==> src/rtl/mem_arb_pkg.sv <==
// rtl/mem_arb_pkg.sv - shared types for the two-port main-memory arbiter
package mem_arb_pkg;

  typedef enum logic {IDLE, BUSY} arb_state_t;
  typedef enum logic {REQ_I = 1'b0, REQ_D = 1'b1} req_id_t;
  typedef enum logic {OP_RD, OP_WR} mem_op_t;

  localparam int WORD_W = 32;

endpackage

==> src/rtl/mem_arbiter_if.sv <==
// rtl/mem_arbiter_if.sv - line-swap handshake bundle (level request, one-cycle gnt)
interface mem_arbiter_if #(
  parameter int ADDR_LEN      = 10,
  parameter int LINE_ADDR_LEN = 3
);
  localparam int LINE_SIZE = 2 ** LINE_ADDR_LEN;
  localparam int LINE_W    = 32 * LINE_SIZE;

  logic                rd_req;
  logic                wr_req;
  logic [ADDR_LEN-1:0] addr;
  logic [LINE_W-1:0]   wr_line;
  logic                gnt;
  logic [LINE_W-1:0]   rd_line;

  modport master (output rd_req, wr_req, addr, wr_line, input gnt, rd_line);
  modport slave  (input rd_req, wr_req, addr, wr_line, output gnt, rd_line);

endinterface

==> src/rtl/arb_rr_pick.sv <==
// rtl/arb_rr_pick.sv - combinational 2-way picker; round-robin by default,
// fixed priority (requester 0 first) when MEM_ARB_FIXED_PRIO_EN is defined
module arb_rr_pick
  import mem_arb_pkg::*;
(
  input  logic [1:0] req_i,
  input  req_id_t    last_i,
  output logic       valid_o,
  output req_id_t    winner_o
);

  assign valid_o = |req_i;

`ifdef MEM_ARB_FIXED_PRIO_EN
  always_comb begin
    winner_o = req_i[0] ? REQ_I : REQ_D;
  end
`else
  always_comb begin
    winner_o = REQ_I;
    if (req_i == 2'b11) begin
      winner_o = (last_i == REQ_I) ? REQ_D : REQ_I;
    end else if (req_i[1]) begin
      winner_o = REQ_D;
    end
  end
`endif

endmodule

==> src/rtl/mem_arbiter.sv <==
// rtl/mem_arbiter.sv - serialises I-side and D-side line swaps onto one main memory;
// MEM_ARB_FIXED_PRIO_EN selects fixed priority instead of round-robin
module mem_arbiter
  import mem_arb_pkg::*;
#(
  parameter int ADDR_LEN      = 10,
  parameter int LINE_ADDR_LEN = 3
) (
  input  logic          clk_i,
  input  logic          rst_i,
  mem_arbiter_if.slave  m0,
  mem_arbiter_if.slave  m1,
  mem_arbiter_if.master mem
);

  localparam int LINE_SIZE = 2 ** LINE_ADDR_LEN;
  localparam int LINE_W    = WORD_W * LINE_SIZE;

  arb_state_t          state_q, state_d;
  req_id_t             owner_q, owner_d;
  req_id_t             last_q, last_d;
  mem_op_t             op_q, op_d;
  logic [ADDR_LEN-1:0] addr_q, addr_d;
  logic [LINE_W-1:0]   wr_line_q, wr_line_d;
  logic [LINE_W-1:0]   rd_line_q, rd_line_d;

  logic [1:0] req_active;
  logic       pick_valid;
  req_id_t    pick_winner;

  assign req_active = {m1.rd_req | m1.wr_req, m0.rd_req | m0.wr_req};

  arb_rr_pick u_pick (
    .req_i   (req_active),
    .last_i  (last_q),
    .valid_o (pick_valid),
    .winner_o(pick_winner)
  );

  always_ff @(posedge clk_i) begin
    if (rst_i) begin
      state_q   <= IDLE;
      owner_q   <= REQ_I;
      last_q    <= REQ_D;
      op_q      <= OP_RD;
      addr_q    <= '0;
      wr_line_q <= '0;
      rd_line_q <= '0;
    end else begin
      state_q   <= state_d;
      owner_q   <= owner_d;
      last_q    <= last_d;
      op_q      <= op_d;
      addr_q    <= addr_d;
      wr_line_q <= wr_line_d;
      rd_line_q <= rd_line_d;
    end
  end

  always_comb begin
    state_d   = state_q;
    owner_d   = owner_q;
    last_d    = last_q;
    op_d      = op_q;
    addr_d    = addr_q;
    wr_line_d = wr_line_q;
    rd_line_d = rd_line_q;
    case (state_q)
      IDLE: begin
        if (pick_valid) begin
          state_d = BUSY;
          owner_d = pick_winner;
          last_d  = pick_winner;
          // rd and wr both high counts as a write
          if (pick_winner == REQ_D) begin
            op_d      = m1.wr_req ? OP_WR : OP_RD;
            addr_d    = m1.addr;
            wr_line_d = m1.wr_line;
          end else begin
            op_d      = m0.wr_req ? OP_WR : OP_RD;
            addr_d    = m0.addr;
            wr_line_d = m0.wr_line;
          end
        end
      end
      BUSY: begin
        if (mem.gnt) begin
          state_d = IDLE;
          if (op_q == OP_RD) begin
            rd_line_d = mem.rd_line;
          end
        end
      end
      default: state_d = IDLE;
    endcase
  end

  // memory side sees only latched state, so requesters may change freely once granted
  assign mem.rd_req  = (state_q == BUSY) && (op_q == OP_RD);
  assign mem.wr_req  = (state_q == BUSY) && (op_q == OP_WR);
  assign mem.addr    = addr_q;
  assign mem.wr_line = wr_line_q;

  assign m0.gnt     = mem.gnt && (state_q == BUSY) && (owner_q == REQ_I);
  assign m1.gnt     = mem.gnt && (state_q == BUSY) && (owner_q == REQ_D);
  assign m0.rd_line = rd_line_q;
  assign m1.rd_line = rd_line_q;

endmodule

==> src/flat_wrapper.sv <==
// flat-port wrapper written by rule: the top's interface ports become plain ports
module mem_arbiter_flat import mem_arb_pkg::*;
#(
  parameter int ADDR_LEN      = 10,
  parameter int LINE_ADDR_LEN = 3
)
  (clk_i, rst_i, m0_rd_req, m0_wr_req, m0_addr, m0_wr_line, m0_gnt, m0_rd_line, m1_rd_req, m1_wr_req, m1_addr, m1_wr_line, m1_gnt, m1_rd_line, mem_rd_req, mem_wr_req, mem_addr, mem_wr_line, mem_gnt, mem_rd_line);
  mem_arbiter_if #(.ADDR_LEN(ADDR_LEN), .LINE_ADDR_LEN(LINE_ADDR_LEN)) m0_i ();
  mem_arbiter_if #(.ADDR_LEN(ADDR_LEN), .LINE_ADDR_LEN(LINE_ADDR_LEN)) m1_i ();
  mem_arbiter_if #(.ADDR_LEN(ADDR_LEN), .LINE_ADDR_LEN(LINE_ADDR_LEN)) mem_i ();
  input  logic clk_i;
  input  logic rst_i;
  input wire logic [$bits(m0_i.rd_req)-1:0] m0_rd_req;
  input wire logic [$bits(m0_i.wr_req)-1:0] m0_wr_req;
  input wire logic [$bits(m0_i.addr)-1:0] m0_addr;
  input wire logic [$bits(m0_i.wr_line)-1:0] m0_wr_line;
  output wire logic [$bits(m0_i.gnt)-1:0] m0_gnt;
  output wire logic [$bits(m0_i.rd_line)-1:0] m0_rd_line;
  input wire logic [$bits(m1_i.rd_req)-1:0] m1_rd_req;
  input wire logic [$bits(m1_i.wr_req)-1:0] m1_wr_req;
  input wire logic [$bits(m1_i.addr)-1:0] m1_addr;
  input wire logic [$bits(m1_i.wr_line)-1:0] m1_wr_line;
  output wire logic [$bits(m1_i.gnt)-1:0] m1_gnt;
  output wire logic [$bits(m1_i.rd_line)-1:0] m1_rd_line;
  output wire logic [$bits(mem_i.rd_req)-1:0] mem_rd_req;
  output wire logic [$bits(mem_i.wr_req)-1:0] mem_wr_req;
  output wire logic [$bits(mem_i.addr)-1:0] mem_addr;
  output wire logic [$bits(mem_i.wr_line)-1:0] mem_wr_line;
  input wire logic [$bits(mem_i.gnt)-1:0] mem_gnt;
  input wire logic [$bits(mem_i.rd_line)-1:0] mem_rd_line;
  assign m0_i.rd_req = m0_rd_req;
  assign m0_i.wr_req = m0_wr_req;
  assign m0_i.addr = m0_addr;
  assign m0_i.wr_line = m0_wr_line;
  assign m0_gnt = m0_i.gnt;
  assign m0_rd_line = m0_i.rd_line;
  assign m1_i.rd_req = m1_rd_req;
  assign m1_i.wr_req = m1_wr_req;
  assign m1_i.addr = m1_addr;
  assign m1_i.wr_line = m1_wr_line;
  assign m1_gnt = m1_i.gnt;
  assign m1_rd_line = m1_i.rd_line;
  assign mem_rd_req = mem_i.rd_req;
  assign mem_wr_req = mem_i.wr_req;
  assign mem_addr = mem_i.addr;
  assign mem_wr_line = mem_i.wr_line;
  assign mem_i.gnt = mem_gnt;
  assign mem_i.rd_line = mem_rd_line;
  mem_arbiter #(.ADDR_LEN(ADDR_LEN), .LINE_ADDR_LEN(LINE_ADDR_LEN)) u_core (.clk_i(clk_i), .rst_i(rst_i), .m0(m0_i), .m1(m1_i), .mem(mem_i));
endmodule
==> config.mk <==
export PLATFORM = asap7
export DESIGN_NAME = mem_arbiter_flat
export DESIGN_NICKNAME = d
export VERILOG_FILES = /design/src/rtl/mem_arb_pkg.sv /design/src/rtl/mem_arbiter_if.sv /design/src/rtl/arb_rr_pick.sv /design/src/rtl/mem_arbiter.sv /design/src/flat_wrapper.sv
export SDC_FILE = /design/constraint.sdc
export NUM_CORES = 1
export LEC_CHECK = 0
export BUFFER_PORTS_ARGS = -buffer_cell BUFx2_ASAP7_75t_R
export CAP_MARGIN = 20
export CORE_AREA = 1 1 53.3 53.5
export CORNER = WC
export DETAILED_ROUTE_END_ITERATION = 10
export DIE_AREA = 0 0 54.3 54.5
export PLACE_DENSITY = 0.32
export SYNTH_ARGS = -nofsm -noshare
export SYNTH_HDL_FRONTEND = slang
export SYNTH_HIERARCHICAL = 1
export SYNTH_MINIMUM_KEEP_SIZE = 0
export SYNTH_SLANG_ARGS = --single-unit
==> constraint.sdc <==
# times in ps, capacitances in fF
create_clock -name clk_i -period 615 [get_ports clk_i]
set_input_delay 61.5 -clock clk_i [delete_from_list [all_inputs] [get_ports clk_i]]
set_output_delay 61.5 -clock clk_i [all_outputs]
set_load 2 [all_outputs]
; ---- Word-level counts from Yosys, hierarchy flattened
; Cells that the tools add are included.
[word_totals]
register_bits = 526
output_inout_bits = 782
word_cells = 32
[op_classes]
mux = 11
bitwise_logic = 5
n_eq_ne = 1
n_reduce_logical = 8
[op_table]
columns = cell, count
row1 = two-way mux 256 bit, 1
row2 = two-way mux 10 bit, 1
row3 = two-way mux 1 bit, 8
row4 = logical AND 1 bit, 5
row5 = inverter 1 bit, 3
row6 = AND reduction 3 bit, 1
row7 = "== test 2 bit, second input constant", 1
row8 = OR 1 bit, 2
row9 = one-hot mux 1 bit (2 select lines), 1
row10 = AND reduction 2 bit, 1
row11 = OR reduction 2 bit, 1

; ---- Logic depth before layout (Yosys ltp)
; Gate-level depths: netlist of run 1.
[logic_depth]
depth_word = 4
ltp_mapped = 9
ltp_nobuf = 6

; ---- Hierarchy
; Netlist of run 1, hierarchy kept.
[by_module_without_submodules]
columns = module, cells_each, seq_area_each_um2, area_each_um2, n_inst
row1 = mem_arbiter, 3479, 153.382, 409.086, 1
row2 = arb_rr_pick, 3, 0.000, 0.262, 1

; ---- Least setup slack after synthesis of run 1
; Ideal clock, no wire load.
[synth_timing]
kind = input to register
startpoint = input port m1_wr_req
endpoint = register u_core.wr_line_q[153] (netlist: u_core/mem.wr_line[153])
required_time_ps = 585.2
stages = 9
setup_ps = 29.8
setup_slack_ps = 250.8
path_buffers = 4
t_arrival_ps = 334.4
path_cell_list = OR2x2 INVx2 AOI21x1 BUFx4f BUFx6f BUFx4f BUFx2 OA211x2 AOI211x1
[synth_between]
elab_chain_cells = 4
[synth_rtl]
columns = element, line
row1 = start: declaration, flat_wrapper.sv:20  ; input wire logic [$bits(m1_i.wr_req)-1:0] m1_wr_req;
row2 = OR 1 bit (*), mem_arbiter.sv:31  ; assign req_active = {m1.rd_req | m1.wr_req, m0.rd_req | m0.wr_req};
row3 = == test 2 bit / two-way mux 1 bit (equally long branches), "arb_rr_pick.sv:21, arb_rr_pick.sv:23"
row4 = two-way mux 1 bit (*), arb_rr_pick.sv:21  ; if (req_i == 2'b11) begin
row5 = net u_core.pick_winner, mem_arbiter.sv:29  ; req_id_t pick_winner;
row6 = two-way mux 256 bit (*), mem_arbiter.sv:75  ; if (pick_winner == REQ_D) begin
row7 = end signal: assignment, mem_arbiter.sv:55  ; wr_line_q <= wr_line_d;
row8 = end: declaration, mem_arbiter.sv:24  ; logic [LINE_W-1:0] wr_line_q, wr_line_d;
; The timed path passes the listed nets; every way through them passes the cells marked *.
; A chain may end at the register's enable or synchronous reset.

; ---- Worst setup path in the final report of run 1
[layout_timing]
startpoint = register u_core.last_q
endpoint = register u_core.wr_line_q[161] (netlist: u_core/mem.wr_line[161])
[layout_between]
elab_chain_cells = 3
[layout_rtl]
columns = element, line
row1 = start: declaration, mem_arbiter.sv:21  ; req_id_t last_q, last_d;
row2 = start signal: assignment, mem_arbiter.sv:52  ; last_q <= last_d;
row3 = two-way mux 1 bit, arb_rr_pick.sv:22  ; winner_o = (last_i == REQ_I) ? REQ_D : REQ_I;
row4 = two-way mux 1 bit, arb_rr_pick.sv:21
row5 = net u_core.pick_winner, mem_arbiter.sv:29
row6 = two-way mux 256 bit, mem_arbiter.sv:75
; The timed path passes the listed nets, and every way through them passes these cells.

==> run_results.csv, run 1 <==
group,metric,value,unit
timing,hold_viol,0,
global_routing,grt_pass1_vias,39290,
floorplan,core_area,0.002738,mm^2
floorplan,start_util,0.1495,
timing,fin_ws,81.56,ps
finish,fillerInstances,13010,
finish,final_util,0.2208,
clocking,root_buffer,"BUFx16f",
finish,final_cell_count_no_fill,6269,
clocking,worstSkewPairLatency,127,ps
timing,fmax,1875,MHz
power_and_ir_drop,power_density,4281,mW/mm^2
timing,fin_skew,12.32,ps
clocking,cts_tree,"done",
floorplan,die-area,0.002959,mm^2
clocking,cts_sinks,526,
place,dp_cells,5163,
route,wl_m4,2.870,mm
power_and_ir_drop,totalPowerFinal,2.589,mW
critical_path,crit_required,723,ps
timing,period_share,0.8674,
timing,tightest_slew,269.2,ps
route,final_antenna_net_count,0,
worst_hold_path,min_path_type,"in2reg",
global_routing,overflow,0,
timing,finalSetupViolations,0,
place,portBuffers,1576,
clocking,ctsHtreeMaxLevel,2,
synth,syn-num-nets,4277,
power_and_ir_drop,ir_drop,2666,uV
floorplan,die_h,54.50,um
global_routing,track_usage,0.09134,
clocking,numCtsBuffers,38,
clocking,clk_pin_slew,20,ps
clocking,cts_buffer_depth,3,
route,via_per_inst,6.628,
power_and_ir_drop,p_leak,7615,nW
synth,synth_top_flop_cell,"DFFHQNx1",
route,drt_wl_total,23.66,mm
route,via_count,41550,
synth,synth_top_area_frac,0.3747,
synth,synthArstFlopShare,0,
route,drt_iter0_markers,515,
timing,rsz0062_at_grt,"no",
finish,drive_above_1_share,0.5398,
timing,slew-limit-headroom,0.1586,
synth,synth_seq_cells,526,
route,wl_m2,8.796,mm
finish,diodes,0,
route,m3_length,10.23,mm
synth,synth_area_leaders,"DFFHQNx1 (37%), AOI211x1 (11%), BUFx2 (8.9%)",
synth,syn_inst,3482,
critical_path,endpoint_kind,"flop",
synth,yosys.area.top_type,"DFFHQNx1",
global_routing,grt_pass1_wl,30.92,mm
floorplan,die_w,54.30,um
place,gp_congestion,0.6037,
floorplan,num_rows,194,
synth,synth_commonest_cells,"INVx1 (792), DFFHQNx1 (526), BUFx2 (502)",
synth,synth.most_common_cell,"INVx1",
run_status,status,"finished clean",
critical_path,start_kind,"flop",
flow_run,maxCapViolations,0,
synth,syn_area_per_cell,0.1176,um^2
place,dp_slack,117.7,ps
route,remaining_drc_errors,0,
synth,ys_seq_area_frac,0.3747,
route,drtPass1Iterations,4,
critical_path,path_class,"reg2reg",
synth,yosys.cell_types.count,24,
finish,synthToLayoutAreaGrowth,47.71,%
timing,setup_tns,0,ps
route,routedWlPerCell,3.773,um
timing,post-route-min-period,533.4,ps
critical_path,cp_data_arrival_time,641,ps
place,hpwl,19.25,mm
global_routing,grt_max_degree,85,
synth,syn_area,409.3,um^2
finish,final_net_count,6457,
clocking,cts_resized,0,
timing,slew_viol_final,0,
floorplan,num_io_pins,1577,
synth,ys_warn_count,34,
critical_path,critical_path.max_fanout,58,
cell families (layout without fill, tap and decap cells):
kind of cell	count (synthesis)	after routing	synth area share
flops	526	526	0.3747
compound gates	794	794	0.2465
buf+inv	1371	3574	0.1911
simple gates	791	791	0.1877
flip-flops by register name (all words and copies together), names as in the netlist:
| register | count |
|---|---|
| u_core/m0.rd_line | 256 |
| u_core/state_q | 1 |
| u_core/op_q | 1 |
| u_core/mem.wr_line | 256 |
| u_core/owner_q | 1 |
| u_core/last_q | 1 |
| u_core/mem.addr | 10 |
metal layers:
| metal | track usage | up-vias | part of all wire |
|---|---|---|---|
| M1 | - | 15560 | - |
| M2 | 0.1860 | 22230 | 0.37 |
| M3 | 0.1707 | 2796 | 0.43 |
| M4 | 0.05570 | 958 | 0.12 |
| M5 | 0.03837 | 6 | 0.074 |
| M6 | 0.0002885 | 4 | 0.00034 |
| M7 | 0 | - | 0 |
area by class of cell:
cell class,count,area [um^2],share of cell area
Clock inverter,4,0.5686,0.0009404
Sequential cell,526,153.4,0.2537
Timing Repair Buffer,2716,200.9,0.3323
Tap cell,584,17.03,0.02816
Clock buffer,59,20.03,0.03313
Inverter,795,34.96,0.05782
Multi-Input combinational cell,1585,177.7,0.2940
report_power, final:
part	switching (mW)	total (mW)	internal [mW]
clock	0.331	0.903	0.571
combinational	0.385	0.744	0.354
sequential	0.0480	0.942	0.892
total	0.764	2.59	1.82
critical path, cell delays in order (launching register included):
cell and delay [ps]:
DFFHQNx1 87, INVx1 28, AOI21x1 41, BUFx6f 53, BUFx6f 66, NAND2x1 29, OA211x2 62, BUFx2 32
AOI211x1 20, BUFx2 37
placed cells by master (no fill, tap or decap):
cell and n:
BUFx2 2660, INVx1 792, DFFHQNx1 525, AOI211x1 268
NAND2x1 268, OA211x2 268, NOR2x1 257, AND5x1 255
AO21x1 246, BUFx24 37, BUFx6f 24, BUFx3 21
BUFx5 15, AO21x2 10, BUFx10 6, BUFx16f 5
BUFx4f 5, OR2x2 4, INVx3 3, BUFx8 2
AND3x1 2, CKINVDCx6p67 1, NAND3x1 1, INVx6 1
OA21x2 1, AND4x1 1, INVx8 1, AND2x2 1
NAND2x2 1, AND2x4 1, DFFHQNx3 1, INVx2 1
AOI21x1 1
metrics by stage:
stage	instance area (um^2)	hold WS, ps
floorplan	409.3	82.47
global placement	508.0	85.31
detailed placement	508.0	84.58
CTS	604.7	0.003164
global route	604.7	9.992
finish	604.7	16.57
what timing repair did:
item | 4_1_cts | 5_1_grt
hold buffers | 1043 | 0
endpoints found under the hold margin | 521 | 0
setup buffers | 0 | 0
path summary, 6_finish.rpt:
path | startpoint | slack, ps | depth (start not counted) | end
max | u_core/last_q | 82 | 9 | u_core/mem.wr_line[161]
min | m1_wr_line[131] | 17 | 4 | u_core/mem.wr_line[131]
min reg2reg | u_core/mem.wr_line[52] | 85 | 1 | u_core/mem.wr_line[52]
max reg2reg | u_core/last_q | 82 | 9 | u_core/mem.wr_line[161]
Power figures use the tool's default switching activity.
==> inputs of run 2 (changes only) <==
--- a/constraint.sdc
+++ b/constraint.sdc
@@ -4,2 +4,2 @@
 set_output_delay 61.5 -clock clk_i [all_outputs]
-set_load 2 [all_outputs]
+set_load 0.5 [all_outputs]
==> run 2 against run 1 <==
Against the previous run:
- maximum frequency down 4.0%
- non-clock buffer count down 8
- wire length about the same
- clock-buffer cell count up 4
==> run_results.csv, run 2 (synthesized netlist as in run 1, its figures left out) <==
group,metric,value,unit
timing,setup_tns,0,ps
place,dpl_cell_area,507.7,um^2
finish,final_cell_mix,"BUFx2 (2653), INVx1 (792), DFFHQNx1 (525)",
floorplan,start_util,0.1495,
finish,final_net_count,6449,
global_routing,overflow,0,
power_and_ir_drop,ir_drop,1806,uV
clocking,cts_sinks,526,
floorplan,core_area,0.002738,mm^2
timing,fin_skew,12.49,ps
power_and_ir_drop,p_comb_frac,0.273,
critical_path,crit_required,715,ps
clocking,root_buffer,"BUFx16f",
timing,rsz0062_at_grt,"no",
power_and_ir_drop,power_density,4211,mW/mm^2
clocking,cts_buffer_depth,3,
finish,post-route-cell-area,605.3,um^2
worst_hold_path,hold_depth,5,
route,drt_wl_total,23.66,mm
global_routing,grt_pass1_wl,30.98,mm
critical_path,path_cells,"AND2x4 -> BUFx3 -> OA211x2 -> BUFx2 -> AOI211x1 -> BUFx2",
global_routing,grt_pass1_vias,39280,
critical_path,endpoint_kind,"flop",
route,drtPass1Iterations,4,
place,portBuffers,1576,
critical_path,path_class,"reg2reg",
timing,whs,20.60,ps
timing,period_share,0.9038,
floorplan,num_io_pins,1577,
route,via_count,41430,
worst_hold_path,hp-start,"m1_wr_line[158]",
critical_path,cpMaxStageDelayCell,"DFFHQNx1",
run_status,status,"finished clean",
power_and_ir_drop,p_leak,7620,nW
power_and_ir_drop,totalPowerFinal,2.549,mW
route,drt_iter0_markers,550,
route,m3_length,10.16,mm
clocking,worstSkewPairLatency,126,ps
critical_path,start_kind,"flop",
critical_path,rrSetupSlack,59,ps
power_and_ir_drop,seqPwrFrac,0.369,
route,final_antenna_net_count,0,
worst_hold_path,min_to,"u_core/mem.wr_line[158]",
route,routedWlPerCell,3.775,um
global_routing,grt_max_degree,95,
place,hpwl,19.18,mm
floorplan,die-area,0.002959,mm^2
finish,regArea,153.4,um^2
timing,tightest_slew,262.1,ps
timing,post-route-min-period,555.8,ps
critical_path,reg2reg_from,"u_core/state_q",
route,via_per_inst,6.610,
flow_run,maxCapViolations,0,
worst_hold_path,min_path_type,"in2reg",
clocking,clk_pin_slew,22,ps
finish,final_common_cell,"BUFx2",
floorplan,num_rows,194,
critical_path,cpPeakStageDelay,126,ps
clocking,numCtsBuffers,38,
power_and_ir_drop,swShare,0.2823,
clocking,ctsHtreeMaxLevel,2,
timing,finalSetupViolations,0,
timing,fmax,1799,MHz
timing,hold_viol,0,
timing,slew-limit-headroom,0.1809,
power_and_ir_drop,clockPowerShare,0.358,
power_and_ir_drop,netSwitchingPower,719.6,uW
finish,synthToLayoutAreaGrowth,47.88,%
critical_path,reg2reg_to,"u_core/mem.wr_line[98]",
critical_path,critical_path.max_fanout,56,
floorplan,die_w,54.30,um
critical_path,cp_common_cell,"BUFx2",
clocking,cts_tree,"done",
timing,slew_viol_final,0,
route,wl_m4,2.853,mm
finish,multiInputGateArea,177.7,um^2
critical_path,cp_data_arrival_time,656,ps
floorplan,die_h,54.50,um
global_routing,track_usage,0.09143,
finish,drive_above_1_share,0.5397,
route,wl_m2,8.810,mm
route,remaining_drc_errors,0,
power_and_ir_drop,p_int,1.822,mW
place,gp_congestion,0.6078,
finish,diodes,0,
finish,fillerInstances,13100,
critical_path,r2r_cells,6,
[run 2: cell types whose count changed in the layout (fill, tap and decap cells not counted)]
cell    previous run  this run
BUFx24            37        39
BUFx6f            24        25
BUFx10             6         5
BUFx2           2660      2653
BUFx4f             5         9
BUFx3             21        18
INVx3              3         4
INVx5              0         1
[run 2: worst max-delay path, delay by kind of cell (launching register included)]
family	cells	cell delay [ps]
AOI/OAI and AO/OA	2	110
buffers and inverters	3	157
DFF	1	126
and+or+nand+nor	1	101
[run 2: layer usage]
layer  share of wire  global-route usage  vias to the layer above
M7                 0                   0                        -
M6          0.000042                   0                        0
M5             0.077             0.04081                        6
M4              0.12             0.05422                      982
M3              0.43              0.1696                     2863
M2              0.37              0.1871                    22030
M1                 -                   -                    15550
[run 2: through the flow]
stage / worst slack (ps) / util / cells
after global routing: 35.14 / 0.2211 / 6267
after global placement: 93.72 / 0.1854 / 5157
after CTS: 34.72 / 0.2208 / 6265
after detailed placement: 95.06 / 0.1854 / 5157
after floorplan: 250.8 / - / 3482
final: 59.18 / 0.2211 / 6267
[run 2: area by class of cell]
cell class | count | share of cell area
well taps | 584 | 0.02813
repair buffers | 2708 | 0.3322
inverters | 795 | 0.05776
multi-input cells | 1585 | 0.2936
clock buffers | 63 | 0.03365
clock inverters | 6 | 0.001228
flip-flops and latches | 526 | 0.2534
[run 2: worst max path at each step]
stage | start | to | slack [ps] | depth (start not counted)
floorplan | m1_wr_req | u_core/mem.wr_line[153] | 251 | 9
global placement | m1_wr_req | u_core/mem.wr_line[80] | 94 | 7
detailed placement | m1_wr_req | u_core/mem.wr_line[82] | 95 | 7
CTS | u_core/state_q | mem_rd_req | 35 | 3
global route | u_core/state_q | u_core/mem.wr_line[98] | 35 | 6
finish | u_core/state_q | u_core/mem.wr_line[98] | 59 | 6
[run 2: power by group through the flow]
| stage | sequential, mW | combinational (mW) | clock (mW) |
|---|---|---|---|
| global route | 0.945 | 0.741 | 0.957 |
| detailed placement | 0.965 | 0.568 | 0 |
| global placement | 0.966 | 0.570 | 0 |
| floorplan | 0.955 | 0.333 | 0 |
| CTS | 0.941 | 0.707 | 0.930 |
| finish | 0.941 | 0.695 | 0.913 |
[run 2: repair_timing]
| action | 4_1_cts | 5_1_grt |
|---|---|---|
| hold endpoints to repair | 520 | 0 |
| endpoints found under the setup margin | 3 | 0 |
| setup buffers | 0 | 0 |
| hold buffers | 1040 | 0 |
| resized for setup | 0 | 0 |
